[src/rtl/seq_mag_comparator_pkg.sv]
// Shared types and elaboration helpers for the sequential magnitude comparator.
package seq_mag_comparator_pkg;

    typedef enum logic [1:0] {
        IDLE = 2'd0,
        CMP  = 2'd1,
        DONE = 2'd2
    } state_t;

    // Number of SLICE-bit digits in a WIDTH-bit operand.
    function automatic int unsigned nsl(input int unsigned width, input int unsigned slice);
        return width / slice;
    endfunction

    function automatic bit width_ok(input int unsigned width, input int unsigned slice);
        return (slice != 0) && (width >= slice) && ((width % slice) == 0);
    endfunction

endpackage

[src/rtl/seq_mag_comparator_digit_cmp.sv]
// Combinational SLICE-bit digit compare; invert_msb flips the top bit of both
// digits so the most significant digit orders as two's complement.
module seq_mag_comparator_digit_cmp #(
    parameter int unsigned SLICE = 4
) (
    input  logic [SLICE-1:0] a,
    input  logic [SLICE-1:0] b,
    input  logic             invert_msb,
    output logic             gt_c,
    output logic             lt_c
);

    logic [SLICE-1:0] flip;
    logic [SLICE-1:0] a_adj;
    logic [SLICE-1:0] b_adj;

    assign flip  = SLICE'(invert_msb) << (SLICE - 1);
    assign a_adj = a ^ flip;
    assign b_adj = b ^ flip;
    assign gt_c  = a_adj > b_adj;
    assign lt_c  = a_adj < b_adj;

endmodule

[src/rtl/seq_mag_comparator.sv]
// Digit-serial MSB-first magnitude comparator with early exit, start/busy/done
// handshake, registered results and a saturating equal-result counter.
module seq_mag_comparator
    import seq_mag_comparator_pkg::*;
#(
    parameter int unsigned WIDTH = 16,
    parameter int unsigned SLICE = 4,
    parameter int unsigned CNT_W = 8
) (
    input  logic             clk,
    input  logic             rst,
    input  logic             start,
    input  logic             signed_mode,
    input  logic [WIDTH-1:0] in_a,
    input  logic [WIDTH-1:0] in_b,
    output logic             busy,
    output logic             done,
    output logic             lt,
    output logic             eq,
    output logic             gt,
    output logic [WIDTH-1:0] max_out,
    output logic [WIDTH-1:0] min_out,
    output logic [CNT_W-1:0] eq_count
);

    localparam int unsigned NSL   = nsl(WIDTH, SLICE);
    localparam int unsigned IDX_W = (NSL > 1) ? $clog2(NSL) : 1;
    localparam logic [IDX_W-1:0] IDX_TOP = IDX_W'(NSL - 1);
    localparam logic [CNT_W-1:0] CNT_MAX = '1;

    if (!width_ok(WIDTH, SLICE)) begin : g_width_check
        $error("seq_mag_comparator: WIDTH must be a non-zero multiple of SLICE");
    end

    state_t           state;
    state_t           state_next;
    logic [WIDTH-1:0] a_q;
    logic [WIDTH-1:0] b_q;
    logic             signed_q;
    logic [IDX_W-1:0] idx;
    logic [SLICE-1:0] a_digit;
    logic [SLICE-1:0] b_digit;
    logic             dig_gt_c;
    logic             dig_lt_c;
    logic             load_c;
    logic             finish_c;

    assign a_digit  = SLICE'(a_q >> (SLICE * 32'(idx)));
    assign b_digit  = SLICE'(b_q >> (SLICE * 32'(idx)));
    assign load_c   = start && (state != CMP);
    assign finish_c = (state == CMP) && (state_next == DONE);

    seq_mag_comparator_digit_cmp #(
        .SLICE (SLICE)
    ) u_digit_cmp (
        .a          (a_digit),
        .b          (b_digit),
        .invert_msb (signed_q && (idx == IDX_TOP)),
        .gt_c       (dig_gt_c),
        .lt_c       (dig_lt_c)
    );

    // Next-state logic
    always_comb begin
        state_next = state;
        case (state)
            IDLE: if (start) state_next = CMP;
            CMP:  if (dig_gt_c || dig_lt_c || (idx == '0)) state_next = DONE;
            DONE: state_next = start ? CMP : IDLE;
            default: state_next = IDLE;
        endcase
    end

    always_ff @(posedge clk or posedge rst) begin
        if (rst) begin
            state    <= IDLE;
            a_q      <= '0;
            b_q      <= '0;
            signed_q <= 1'b0;
            idx      <= '0;
            busy     <= 1'b0;
            done     <= 1'b0;
            lt       <= 1'b0;
            eq       <= 1'b0;
            gt       <= 1'b0;
            max_out  <= '0;
            min_out  <= '0;
            eq_count <= '0;
        end else begin
            state <= state_next;
            busy  <= (state_next == CMP);
            done  <= (state_next == DONE);
            if (load_c) begin
                a_q      <= in_a;
                b_q      <= in_b;
                signed_q <= signed_mode;
                idx      <= IDX_TOP;
            end else if ((state == CMP) && (state_next == CMP)) begin
                idx <= idx - IDX_W'(1);
            end
            // Results only move on the CMP->DONE transition and hold otherwise
            if (finish_c) begin
                gt      <= dig_gt_c;
                lt      <= dig_lt_c;
                eq      <= !(dig_gt_c || dig_lt_c);
                max_out <= dig_lt_c ? b_q : a_q;
                min_out <= dig_lt_c ? a_q : b_q;
                if (!(dig_gt_c || dig_lt_c) && (eq_count != CNT_MAX)) begin
                    eq_count <= eq_count + CNT_W'(1);
                end
            end
        end
    end

endmodule
[config.mk]
export PLATFORM = ihp-sg13g2
export DESIGN_NAME = seq_mag_comparator
export DESIGN_NICKNAME = d
export VERILOG_FILES = /design/src/rtl/seq_mag_comparator_pkg.sv /design/src/rtl/seq_mag_comparator_digit_cmp.sv /design/src/rtl/seq_mag_comparator.sv
export SDC_FILE = /design/constraint.sdc
export NUM_CORES = 1
export LEC_CHECK = 0
export BUFFER_PORTS_ARGS = -buffer_cell sg13g2_buf_4
export CAP_MARGIN = 10
export CORE_MARGIN = 17
export CORE_UTILIZATION = 50
export DETAILED_ROUTE_END_ITERATION = 10
export GPL_TIMING_DRIVEN = 0
export PLACE_DENSITY = 0.8
export SLEW_MARGIN = 20
export SYNTH_ARGS = -nofsm -noshare
export SYNTH_HDL_FRONTEND = slang
export SYNTH_SLANG_ARGS = --single-unit
[constraint.sdc]
create_clock -name clk -period 1.8 [get_ports clk]
set_input_delay 0.09 -clock clk [delete_from_list [all_inputs] [get_ports clk]]
set_output_delay 0.09 -clock clk [all_outputs]
set_load 0.05 [all_outputs]
Yosys cells after proc, flatten, opt, wreduce, memory -nomap -nowiden
Cells that the tools add are included.
{ "word_totals": {"register_bits": 82, "in_bits": 36, "output_inout_bits": 45, "word_cells": 48} }
{ "classes": {"bitwise": 2, "order_cmp": 2, "shifts": 2, "mux": 8, "eq_ne": 7, "addsub": 2, "n_reduce_logical": 12} }
{ "ops": {"columns": ["cell", "n"], "rows": [
  ["two-way mux 16 bit", 2],
  [">> shifter 16 x 4 -> 4 bit", 2],
  ["adder 8 x 1 -> 8 bit, second input constant", 1],
  ["two-way mux 2 bit", 4],
  ["inequality test 8 bit, second input constant", 1],
  ["XOR 4 bit", 2],
  ["equality test 2 bit, second input constant", 3],
  ["case mux 2 bit (3 select lines)", 1],
  ["logical AND 1 bit", 5],
  ["equality test 2 x 1 -> 1 bit, second input constant", 2],
  ["> comparator 4 bit", 1],
  ["logical NOT 2 bit", 2],
  ["less-than comparator 4 bit", 1],
  ["logical OR 1 bit", 2],
  ["inequality test 2 x 1 -> 1 bit, second input constant", 1],
  ["AND reduction 2 bit", 1],
  ["nonzero test 2 bit", 1],
  ["subtractor 2 x 1 -> 2 bit, second input constant", 1],
  ["logical NOT 1 bit", 1],
  ["two-way mux 1 bit", 1]
]} }

Depth between registers and ports, before layout
Gate-level depths: netlist of the first run.
{ "logic_depth": {"ltp_word": 12, "depth_mapped": 11, "mapped_depth_nobuf": 7} }

Cells and area by module
A second synthesis of the first run with hierarchy kept.
{ "hier_totals": {"hier_cells": 340, "area_unflattened_um2": 6834.7} }
{ "modules_own_cells": {"columns": ["mod", "area_each_um2", "cells_each", "seq_area_each_um2", "instances"], "rows": [
  ["seq_mag_comparator", 6593.5, 316, 3919.1, 1],
  ["seq_mag_comparator_digit_cmp", 241.3, 24, 0.0, 1]
]} }

Worst setup path after synthesis of the first run
No wires, ideal clock.
{ "synth_timing": {"path_kind": "register to register", "start": "register idx[0]", "end": "register min_out[11]", "path_buffers": 2, "setup_slack_ns": 0.309, "t_required_ns": 1.677, "setup_time_ns": 0.123, "period_less_slack_ns": 1.491, "t_arrival_ns": 1.367, "stages_incl_launch_ff": 10, "cell_sequence": "dfrbpq_1 -> buf_16 -> mux4_1 -> nor2b_2 -> a21oi_2 -> o21ai_1 -> a21oi_2 -> buf_8 -> mux2_1 -> mux2_1"} }
{ "synth_via": {"elab_chain_cells": 10, "elab_cells_between_ends": 16, "classes_between": "order compare (2); eq/ne (2); shift (2); mux (3); bitwise (2); reduce/logical (5)"} }
{ "synth_lines": {"columns": ["item", "line_no", "text"], "rows": [
  ["start, declared", "seq_mag_comparator.sv:40", "logic [IDX_W-1:0] idx;"],
  ["start signal, assigned", "seq_mag_comparator.sv:99", "idx <= idx - IDX_W'(1);"],
  ["parallel branches: the longest is 10 deep, another holds > comparator 4 bit", null, null],
  ["end signal, assigned", "seq_mag_comparator.sv:107", "min_out <= dig_lt_c ? a_q : b_q;"],
  ["end, declared", "seq_mag_comparator.sv:22", "output logic [WIDTH-1:0] min_out,"]
]} }
Parallel ways; which one is timed is not known.
A chain may end at the register's enable or synchronous reset.

Worst setup path in the final report of the first run
{ "layout_timing": {"start": "register idx[1]", "end": "register min_out[0]"} }
{ "layout_via": {"elab_chain_cells": 10, "elab_cells_between_ends": 16, "classes_between": "order compare (2); eq/ne (2); shift (2); mux (3); bitwise (2); reduce/logical (5)"} }
{ "layout_lines": {"columns": ["item", "line_no", "text"], "rows": [
  ["parallel branches: the longest is 5 deep, another holds > comparator 4 bit", null, null],
  ["logical OR 1 bit *", "seq_mag_comparator.sv:68", "CMP: if (dig_gt_c || dig_lt_c || (idx == '0)) state_next = DONE;"],
  ["two-way mux 2 bit *", "seq_mag_comparator.sv:68", null],
  ["case mux 2 bit (3 select lines) *", "seq_mag_comparator.sv:66", "case (state)"],
  ["equality test 2 bit *", "seq_mag_comparator.sv:51", "assign finish_c = (state == CMP) && (state_next == DONE);"],
  ["logical AND 1 bit *", "seq_mag_comparator.sv:51", null],
  ["via finish_c", "seq_mag_comparator.sv:46", "logic finish_c;"]
]} }
Mark *: on every way through the listed nets, which the timed path passes.

==> impl_metrics.py, run 1 <==
metrics = {
    "clocking": {
        "clkLatencyLatePin_ps": 330,
        "clock_path_buffers": 2,
        "tritoncts_clock_tree": "built",
        "numCtsBuffers": 17,
        "clk_pin_slew_worst_paths_ps": 30,
        "cts.root.buffer_cell": "sg13g2_buf_4",
        "numClockSinks": 80,
        "clock_tree.htree_level_count": 4,
    },
    "placed_design": {
        "port-buffer-count": 80,
        "dpl_cell_area_um2": 8300,
        "routabilityCongestion": 0.497,
        "dp_worst_setup_slack_ps": -590,
        "place_inst": 389,
        "dp.final_hpwl_um": 10800,
    },
    "routing": {
        "postRouteWirelength_um": 14400,
        "avgViaCountPerCell": 6.00,
        "route.detailed.wl_per_inst_um": 31.9,
        "ant_nets_after_route": 0,
        "first_iter_violations": 136,
        "drt_pass1_iterations": 4,
        "num_vias": 2706,
        "drt_drc_violations_left": 0,
    },
    "timing": {
        "tightest_slew_ps": 312,
        "grt_setup_unrepaired": "yes",
        "worst_clock_skew_ps": 7.15,
        "fin_worst_hold_slack_ps": 212,
        "drv_fanout": 1,
        "finalHoldViolCount": 0,
        "finalMaxSlewViolations": 0,
        "finalCritPeriodShare": 0.953,
        "finalSetupViolations": 0,
        "max_freq_ghz": 0.583,
        "layout_min_cycle_time_ps": 1720,
        "timing.final.ws_setup_ps": 84.1,
        "slew_headroom": 0.876,
    },
    "cells_and_area": {
        "n_antenna_cell": 0,
        "layout_commonest_cell": "sg13g2_mux2_1",
        "drive_gt1_frac": 0.282,
        "layout.cells.non_filler": 451,
        "area_growth_syn_to_layout_pct": 36.4,
        "fillers": 528,
        "post-route-cell-area_um2": 9470,
        "layout.nets": 489,
        "layout_common_cells": "sg13g2_mux2_1 (97), sg13g2_buf_4 (87), sg13g2_dfrbpq_1 (79)",
    },
    "floorplan": {
        "die_height_um": 152,
        "tapcell.inserted": 0,
        "area_of_the_placeable_core_um2": 13300,
        "std_cell_rows": 30,
        "io_pins": 81,
        "die_w_um": 152,
        "start_util": 0.523,
        "fp.dieArea_um2": 23100,
    },
    "critical_path": {
        "worst-endpoint-arrival_ps": 1920,
        "timing.critical_path.cells": "buf_8 -> buf_8 -> buf_4 -> nor2b_1 -> a22oi_1 -> a22oi_1 -> nor3_1 -> a21oi_2 -> buf_4 -> buf_8 -> buf_2 -> buf_4 -> mux2_1",
        "critical-path-top-delay-family": "buffers and inverters",
        "crit_buf_inv": 7,
        "timing.critical_path.to_type": "flip-flop",
        "setup.worst_path.class": "flip-flop to flip-flop",
        "critical_path.max_stage_delay_ps": 190,
        "worstPathRequired_ps": 2010,
        "critical_path.startpoint_type": "flip-flop",
        "cpMaxStageDelayCell": "sg13g2_dfrbpq_1",
        "worst-path-max-fanout": 8,
    },
    "power_and_ir_drop": {
        "cellPowerDensity_nw_per_um2": 955,
        "ir_drop_v": 0.0136,
        "report.power.total_mw": 9.04,
        "cellLeakagePower_nw": 336,
    },
    "logic_synthesis": {
        "post_synthesis_average_cell_area_um2": 24.5,
        "postSynthRegisterBits": 80,
        "postSynthNetCount": 319,
        "synth_sequential_area_ratio": 0.564,
        "yosysUniqueCellTypes": 28,
        "synthesis.area_um2": 6950,
        "ys_warn_count": 1,
        "synthesis.instances": 283,
    },
    "global_routing": {
        "grt_antenna_before_repair": 0,
        "grt_pass1_wl_um": 22000,
        "grt.overflow.total": 0,
        "grt_start_max_net_pins": 17,
        "globalRouteTotalUtil": 0.0863,
        "vias_in_the_first_global_route": 2958,
    },
    "outcome": {
        "failing_checks": "fanout limit",
        "run_status": "finished with violations",
    },
    "min_path": {
        "holdCritPathClass": "input pin to async pin",
    },
    "run": {
        "cap_violations": 0,
    },
}
cell usage after synthesis:
master	number	area, µm²
sg13g2_mux4_1	6	229
sg13g2_buf_2	2	18.1
sg13g2_buf_8	5	118
sg13g2_xor2_1	6	87.1
sg13g2_mux2_1	97	1760
sg13g2_nor2_1	13	94.3
sg13g2_buf_1	6	43.5
sg13g2_a21o_1	1	12.7
sg13g2_o21ai_1	4	36.3
sg13g2_nor3_2	1	16.3
sg13g2_buf_4	1	14.5
sg13g2_nor3_1	3	27.2
sg13g2_nand2b_1	4	36.3
sg13g2_a21oi_1	5	45.4
sg13g2_a22oi_1	7	75.9
sg13g2_nand2_1	7	50.8
sg13g2_nand3b_1	1	12.7
sg13g2_a21oi_2	2	29.0
sg13g2_nor2b_1	8	72.6
sg13g2_xnor2_1	3	43.5
sg13g2_buf_16	1	45.4
sg13g2_nor2b_2	1	12.7
sg13g2_inv_1	9	49.0
sg13g2_and3_1	1	12.7
sg13g2_and2_1	3	27.2
sg13g2_nand3_1	5	45.4
sg13g2_dfrbpq_1	80	3920
sg13g2_nand4_1	1	10.9
layer usage:
metal	up-vias	global-route usage	wire length, µm
Metal5	-	0	0
Metal4	0	0.00177	319
Metal3	57	0.137	6270
Metal2	1228	0.216	7800
Metal1	1421	-	-
path summary, 6_finish.rpt:
check / start / to / slack [ps] / depth (start not counted)
max: idx[1]$_DFFE_PP0P_ / min_out[0]$_DFFE_PP0P_ / 80 / 13
min: rst / min_out[7]$_DFFE_PP0P_ / 210 / 3
max reg2reg: idx[1]$_DFFE_PP0P_ / min_out[0]$_DFFE_PP0P_ / 80 / 13
min reg2reg: eq_count[4]$_DFFE_PP0P_ / eq_count[4]$_DFFE_PP0P_ / 300 / 1
max in group asynchronous: rst / eq_count[4]$_DFFE_PP0P_ / 990 / 5
min in group clk: eq_count[4]$_DFFE_PP0P_ / eq_count[4]$_DFFE_PP0P_ / 300 / 1
metrics by stage:
stage	util	TNS (ps)
floorplan	-	0
global placement	0.610	-30410
detailed placement	0.625	-15590
CTS	0.707	0
global route	0.713	-37.5
finish	0.713	0
worst reg2reg max path: cells and delay by family (launching register included):
kind            cells  stage delay, ps
compound gates      3             320
flops               1             190
mux                 1             170
buf+inv             7             730
simple gates        2             200
cell type report:
cell class	instances	area, µm²	area share
plain buffers	15	247	0.0261
multi-input cells	179	2740	0.290
inverters	9	50.8	0.00536
flip-flops and latches	80	3920	0.414
clock buffers	17	392	0.0414
repair buffers	151	2120	0.224
timing repair:
item,CTS,global route
setup endpoints to repair,42,36
endpoints found under the hold margin,34,0
hold buffers,34,0
resized for setup,21,10
setup buffers,6,5
pin swaps,5,4
where the power goes:
| part | switching, mW | internal (mW) |
|---|---|---|
| Clock | 0.430 | 0.668 |
| Sequential | 0.347 | 3.34 |
| Combinational | 1.90 | 2.36 |
| Total | 2.67 | 6.37 |
flip-flops by register name, summed over array words and instances (netlist names):
signal / flops
a_q: 16
b_q: 16
max_out: 16
min_out: 16
eq_count: 8
idx: 2
busy: 1
done: 1
eq: 1
gt: 1
lt: 1
signed_q: 1
logic make-up (layout without fill, tap and decap cells):
kind of cell / after synthesis / in the layout / synth area share
AO/OA/AOI/OAI: 19 / 19 / 0.0287
buffers and inverters: 24 / 192 / 0.0415
flip-flops: 80 / 80 / 0.564
AND/OR/NAND/NOR: 48 / 48 / 0.0603
multiplexers: 103 / 103 / 0.286
XOR/XNOR: 9 / 9 / 0.0188
No activity file was read; power rests on OpenSTA's default activity.
==> run 2: changes to the inputs <==
--- a/config.mk
+++ b/config.mk
@@ -11,7 +11,7 @@
 export CORE_UTILIZATION = 50
 export DETAILED_ROUTE_END_ITERATION = 10
 export GPL_TIMING_DRIVEN = 0
-export PLACE_DENSITY = 0.8
+export PLACE_DENSITY = 0.78
 export SLEW_MARGIN = 20
 export SYNTH_ARGS = -nofsm -noshare
 export SYNTH_HDL_FRONTEND = slang
==> run 2 against run 1 <==
The flow still finishes with violations (fanout limit). Highest routed layer unchanged. Largest power group unchanged. Worst setup slack gained 3.1 ps. Via count shrank 0.81%. Global-route usage shrank 0.10 points. First-iteration DRC count grew 22%. Total power shrank 0.59%. Clock power is essentially flat. Count of clock-buffer cells in the layout is the same. Maximum frequency grew 0.18%.
==> impl_metrics.py, run 2 (synthesis results as in run 1) <==
metrics = {
    "floorplan": {
        "fp.dieArea_um2": 23100,
        "tapcell.inserted": 0,
        "io_pins": 81,
        "std_cell_rows": 30,
        "area_of_the_placeable_core_um2": 13300,
        "die_height_um": 152,
        "die_w_um": 152,
        "start_util": 0.523,
    },
    "cells_and_area": {
        "area_growth_syn_to_layout_pct": 36.3,
        "n_antenna_cell": 0,
        "layout.cells.non_filler": 450,
        "drive_gt1_frac": 0.282,
        "layout_common_cells": "sg13g2_mux2_1 (97), sg13g2_buf_4 (84), sg13g2_dfrbpq_1 (79)",
        "layout_commonest_cell": "sg13g2_mux2_1",
        "post-route-cell-area_um2": 9470,
        "layout.nets": 488,
    },
    "power_and_ir_drop": {
        "power_dissipated_by_switching_net_loads_mw": 2.66,
        "cell_internal_pwr_mw": 6.33,
        "power.switching_fraction": 0.296,
        "share_comb_of_total_power": 0.468,
        "share_clk_of_total_power": 0.122,
        "report.power.total_mw": 8.99,
        "cellPowerDensity_nw_per_um2": 950,
        "share_seq_of_total_power": 0.410,
        "cellLeakagePower_nw": 338,
        "ir_drop_v": 0.0155,
    },
    "timing": {
        "finalHoldViolCount": 0,
        "finalMaxSlewViolations": 0,
        "timing.final.ws_setup_ps": 87.3,
        "finalCritPeriodShare": 0.952,
        "tightest_slew_ps": 300,
        "timing.setup.tns_ps": 0,
        "drv_fanout": 1,
        "worst_clock_skew_ps": 3.60,
        "finalSetupViolations": 0,
        "max_freq_ghz": 0.584,
        "slew_headroom": 0.880,
        "layout_min_cycle_time_ps": 1710,
    },
    "outcome": {
        "run_status": "finished with violations",
        "failing_checks": "fanout limit",
    },
    "critical_path": {
        "timing.critical_path.to_type": "flip-flop",
        "critical_path.startpoint_type": "flip-flop",
        "worst-endpoint-arrival_ps": 1930,
        "worstPathRequired_ps": 2010,
        "regToRegStartpoint": "idx[0]$_DFFE_PP0P_",
        "worst-path-max-fanout": 8,
        "timing.reg2reg.setup_slack_ps": 90,
        "crit_path_start": "idx[0]$_DFFE_PP0P_",
        "worst_reg2reg_path_endpoint": "min_out[6]$_DFFE_PP0P_",
        "rr_worst_depth": 12,
        "setup.worst_path.class": "flip-flop to flip-flop",
        "timing.critical_path.to": "min_out[6]$_DFFE_PP0P_",
    },
    "clocking": {
        "numClockSinks": 80,
        "tritoncts_clock_tree": "built",
        "cts.root.buffer_cell": "sg13g2_buf_4",
        "clock_tree.htree_level_count": 4,
        "clock_path_buffers": 2,
        "clk_pin_slew_worst_paths_ps": 30,
        "numCtsBuffers": 17,
        "clkLatencyLatePin_ps": 330,
    },
    "placed_design": {
        "port-buffer-count": 80,
        "dp_worst_setup_slack_ps": -572,
        "place_inst": 389,
        "dp.final_hpwl_um": 10500,
        "dpl_cell_area_um2": 8300,
        "routabilityCongestion": 0.504,
    },
    "global_routing": {
        "grt.overflow.total": 0,
        "grt_antenna_before_repair": 0,
        "grt_pass1_wl_um": 21700,
        "vias_in_the_first_global_route": 2954,
        "grt_start_max_net_pins": 17,
        "globalRouteTotalUtil": 0.0852,
    },
    "run": {
        "cap_violations": 0,
    },
    "routing": {
        "wl_metal2_um": 7630,
        "avgViaCountPerCell": 5.96,
        "metal4_wirelength_um": 142,
        "route.detailed.wl_per_inst_um": 30.8,
        "drt_drc_violations_left": 0,
        "first_iter_violations": 166,
        "metal3_wirelength_um": 6080,
        "postRouteWirelength_um": 13900,
        "num_vias": 2684,
        "ant_nets_after_route": 0,
        "drt_pass1_iterations": 4,
    },
    "min_path": {
        "holdCritPathClass": "input pin to async pin",
    },
}
## run 2: cell count changes in the layout (fill, tap and decap cells not counted)
cell	delta
sg13g2_nor3_2	+1
sg13g2_buf_8	+1
sg13g2_buf_4	-3
sg13g2_nor3_1	-1
sg13g2_buf_2	+1
## run 2: routing by layer
| layer | global-route usage | part of all wire | up-vias |
|---|---|---|---|
| Metal5 | 0 | 0 | - |
| Metal3 | 0.135 | 0.44 | 39 |
| Metal2 | 0.215 | 0.55 | 1226 |
| Metal1 | - | - | 1419 |
| Metal4 | 0.000589 | 0.010 | 0 |
## run 2: how the worst min path moves through the flow
| stage | depth (start not counted) | to | slack [ps] |
|---|---|---|---|
| final | 3 | min_out[7]$_DFFE_PP0P_ | 150 |
| after global routing | 3 | min_out[7]$_DFFE_PP0P_ | 150 |
| after CTS | 3 | min_out[7]$_DFFE_PP0P_ | 140 |
| after detailed placement | 1 | eq_count[6]$_DFFE_PP0P_ | 280 |
| after global placement | 3 | busy$_DFF_PP0_ | 280 |
| after floorplan | 2 | busy$_DFF_PP0_ | 190 |
## run 2: stage by stage
| step | hold WS (ps) | utilization |
|---|---|---|
| after floorplan | 189 | - |
| after global placement | 276 | 0.610 |
| after detailed placement | 281 | 0.625 |
| after CTS | 138 | 0.708 |
| after global routing | 149 | 0.713 |
| final | 151 | 0.713 |
## run 2: final cells by class
cell class / count / area [µm²]
Buffer: 15 / 241
Sequential cell: 80 / 3920
Timing Repair Buffer: 150 / 2110
Clock buffer: 17 / 392
Multi-Input combinational cell: 179 / 2750
Fill cell: 523 / 3810
Inverter: 9 / 50.8
## run 2: worst max-delay path: stages (launching register included)
cell and delay, ps:
sg13g2_dfrbpq_2 200, sg13g2_buf_16 70, sg13g2_buf_8 80, sg13g2_mux4_1 250, sg13g2_xnor2_1 110, sg13g2_nand2_1 100
sg13g2_nor3_2 130, sg13g2_a21oi_2 90, sg13g2_buf_4 110, sg13g2_buf_8 100, sg13g2_buf_2 110, sg13g2_buf_8 110
sg13g2_mux2_1 130
## run 2: power groups by stage
stage | Clock (mW) | Sequential [mW] | Combinational, mW
global route | 1.19 | 3.76 | 4.44
finish | 1.10 | 3.68 | 4.21
CTS | 1.12 | 3.69 | 4.14
floorplan | 0 | 4.25 | 2.16
global placement | 0 | 3.70 | 3.69
detailed placement | 0 | 3.70 | 3.85
## run 2: repair_timing
action | CTS | global route
endpoints found under the hold margin | 34 | 0
setup buffers | 7 | 3
hold buffers | 34 | 0
pin swaps | 5 | 6
endpoints found under the setup margin | 43 | 30
resized for setup | 22 | 6
==> run 3: changes to the inputs <==
--- a/config.mk
+++ b/config.mk
@@ -7,11 +7,12 @@
 export LEC_CHECK = 0
 export BUFFER_PORTS_ARGS = -buffer_cell sg13g2_buf_4
 export CAP_MARGIN = 10
+export CORE_ASPECT_RATIO = 0.7
 export CORE_MARGIN = 17
 export CORE_UTILIZATION = 50
 export DETAILED_ROUTE_END_ITERATION = 10
 export GPL_TIMING_DRIVEN = 0
-export PLACE_DENSITY = 0.78
+export PLACE_DENSITY = 0.76
 export SLEW_MARGIN = 20
 export SYNTH_ARGS = -nofsm -noshare
 export SYNTH_HDL_FRONTEND = slang
==> run 3 against run 2 <==
The run still ends with fanout limit unresolved. Cell area up 3.1%. Total power up 7.2%. Non-clock buffer count down 3. Maximum frequency down 1.7%. Combinational power down 4%. Critical path depth up 1. Clock skew up 8.8 ps. Die area up 0.56%. Worst setup slack worse by 29 ps. Global-route usage about the same. Via count up 1.3%. Final cell count down 0.67%. Largest cell class unchanged.
==> impl_metrics.py, run 3 (synthesis results as in run 1) <==
metrics = {
    "cells_and_area": {
        "layout_common_cells": "sg13g2_mux2_1 (97), sg13g2_buf_4 (86), sg13g2_dfrbpq_1 (79)",
        "drive_gt1_frac": 0.280,
        "layout.nets": 485,
        "n_antenna_cell": 0,
        "area_growth_syn_to_layout_pct": 40.5,
        "layout_commonest_cell": "sg13g2_mux2_1",
    },
    "critical_path": {
        "worst-path-max-fanout": 8,
        "worstPathRequired_ps": 1980,
        "critical_path.startpoint_type": "flip-flop",
        "regToRegStartpoint": "idx[1]$_DFFE_PP0P_",
        "worst-endpoint-arrival_ps": 1920,
        "timing.critical_path.to_type": "flip-flop",
        "crit_path_start": "idx[1]$_DFFE_PP0P_",
        "setup.worst_path.class": "flip-flop to flip-flop",
    },
    "clocking": {
        "clock_path_buffers": 2,
        "clock_tree.htree_level_count": 4,
        "numCtsBuffers": 17,
        "clkLatencyLatePin_ps": 300,
        "tritoncts_clock_tree": "built",
        "numClockSinks": 80,
        "clk_pin_slew_worst_paths_ps": 30,
        "cts.root.buffer_cell": "sg13g2_buf_8",
    },
    "floorplan": {
        "die_w_um": 175,
        "tapcell.inserted": 0,
        "die_height_um": 133,
        "start_util": 0.524,
        "io_pins": 81,
        "std_cell_rows": 25,
        "area_of_the_placeable_core_um2": 13200,
        "fp.dieArea_um2": 23200,
    },
    "power_and_ir_drop": {
        "report.power.total_mw": 9.64,
        "power.switching_fraction": 0.284,
        "cellPowerDensity_nw_per_um2": 988,
        "share_clk_of_total_power": 0.196,
        "share_seq_of_total_power": 0.383,
        "power_dissipated_by_switching_net_loads_mw": 2.74,
        "ir_drop_v": 0.0133,
        "cell_internal_pwr_mw": 6.90,
        "cellLeakagePower_nw": 326,
        "share_comb_of_total_power": 0.421,
    },
    "timing": {
        "timing.final.ws_setup_ps": 58.2,
        "worst_clock_skew_ps": 12.4,
        "finalHoldViolCount": 0,
        "finalMaxSlewViolations": 0,
        "max_freq_ghz": 0.574,
        "layout_min_cycle_time_ps": 1740,
        "grt_setup_unrepaired": "no",
        "timing.setup.tns_ps": 0,
        "finalCritPeriodShare": 0.968,
        "tightest_slew_ps": 304,
        "drv_fanout": 1,
        "finalSetupViolations": 0,
        "slew_headroom": 0.879,
    },
    "min_path": {
        "min-delay-start": "eq_count[6]$_DFFE_PP0P_",
        "holdCritPathClass": "flip-flop to flip-flop",
    },
    "run": {
        "cap_violations": 0,
    },
    "routing": {
        "first_iter_violations": 169,
        "ant_nets_after_route": 0,
        "drt_pass1_iterations": 4,
        "postRouteWirelength_um": 14000,
        "avgViaCountPerCell": 6.09,
        "drt_drc_violations_left": 0,
        "num_vias": 2720,
        "route.detailed.wl_per_inst_um": 31.3,
    },
    "global_routing": {
        "vias_in_the_first_global_route": 2989,
        "grt_start_max_net_pins": 17,
        "grt_pass1_wl_um": 21700,
        "grt_antenna_before_repair": 0,
        "globalRouteTotalUtil": 0.0855,
        "grt.overflow.total": 0,
    },
    "outcome": {
        "run_status": "finished with violations",
        "failing_checks": "fanout limit",
    },
    "placed_design": {
        "dp_worst_setup_slack_ps": -573,
        "port-buffer-count": 80,
        "dp.final_hpwl_um": 10500,
        "routabilityCongestion": 0.508,
    },
}
## run 3: cell count changes in the layout (fill, tap and decap cells not counted)
| cell | change |
|---|---|
| sg13g2_buf_2 | -1 |
| sg13g2_buf_1 | -1 |
| sg13g2_buf_8 | -19 |
| sg13g2_buf_16 | +16 |
| sg13g2_buf_4 | +2 |
## run 3: area by class of cell
type	count	area [µm²]
Inverter	9	50.8
Buffer	15	241
Clock buffer	17	749
Sequential cell	80	3920
Fill cell	497	3490
Multi-Input combinational cell	179	2750
Timing Repair Buffer	147	2040
## run 3: path summary, 6_finish.rpt
check	end	slack (ps)	cells past startpoint
worst max-delay path	min_out[5]$_DFFE_PP0P_	60	13
worst min-delay path	eq_count[6]$_DFFE_PP0P_	290	1
worst max register to register	min_out[5]$_DFFE_PP0P_	60	13
worst min register to register	eq_count[6]$_DFFE_PP0P_	290	1
max in group asynchronous	b_q[7]$_DFFE_PP0P_	950	6
min in group asynchronous	min_out[12]$_DFFE_PP0P_	320	4
## run 3: worst max-delay path, stage by stage, from the launching register on
cell,delay (ps)
sg13g2_dfrbpq_1,190
sg13g2_buf_8,100
sg13g2_buf_8,80
sg13g2_buf_4,100
sg13g2_and2_1,100
sg13g2_a22oi_1,80
sg13g2_a22oi_1,170
sg13g2_nor3_2,100
sg13g2_a21oi_2,80
sg13g2_buf_4,110
sg13g2_buf_4,130
sg13g2_buf_2,130
sg13g2_buf_8,110
sg13g2_mux2_1,160
## run 3: per-stage QoR
stage                     hold slack, ps  std cells  instance area (µm²)  utilization
after floorplan                      189        283                 6950            -
after global placement               282        363                 8110        0.612
after detailed placement             271        389                 8300        0.626
after CTS                            289        446                 9710        0.733
after global routing                 296        447                 9760        0.737
final                                286        447                 9760        0.737
## run 3: per-layer routing
layer	wire length, µm	track usage
Metal2	6980	0.189
Metal3	6780	0.155
Metal4	246	0.00238
Metal5	0	0
## run 3: timing repair
action	in CTS	in global routing
hold buffers	34	0
pin swaps	4	5
setup endpoints to repair	42	26
resized for setup	16	9
setup buffers	6	1
hold endpoints to repair	34	0
## run 3: power groups by stage
stage | Sequential (mW) | Combinational (mW) | Clock (mW)
after floorplan | 4.25 | 2.16 | 0
after global placement | 3.71 | 3.69 | 0
after detailed placement | 3.71 | 3.83 | 0
after CTS | 3.70 | 4.02 | 1.91
after global routing | 3.77 | 4.30 | 1.99
final | 3.69 | 4.06 | 1.89
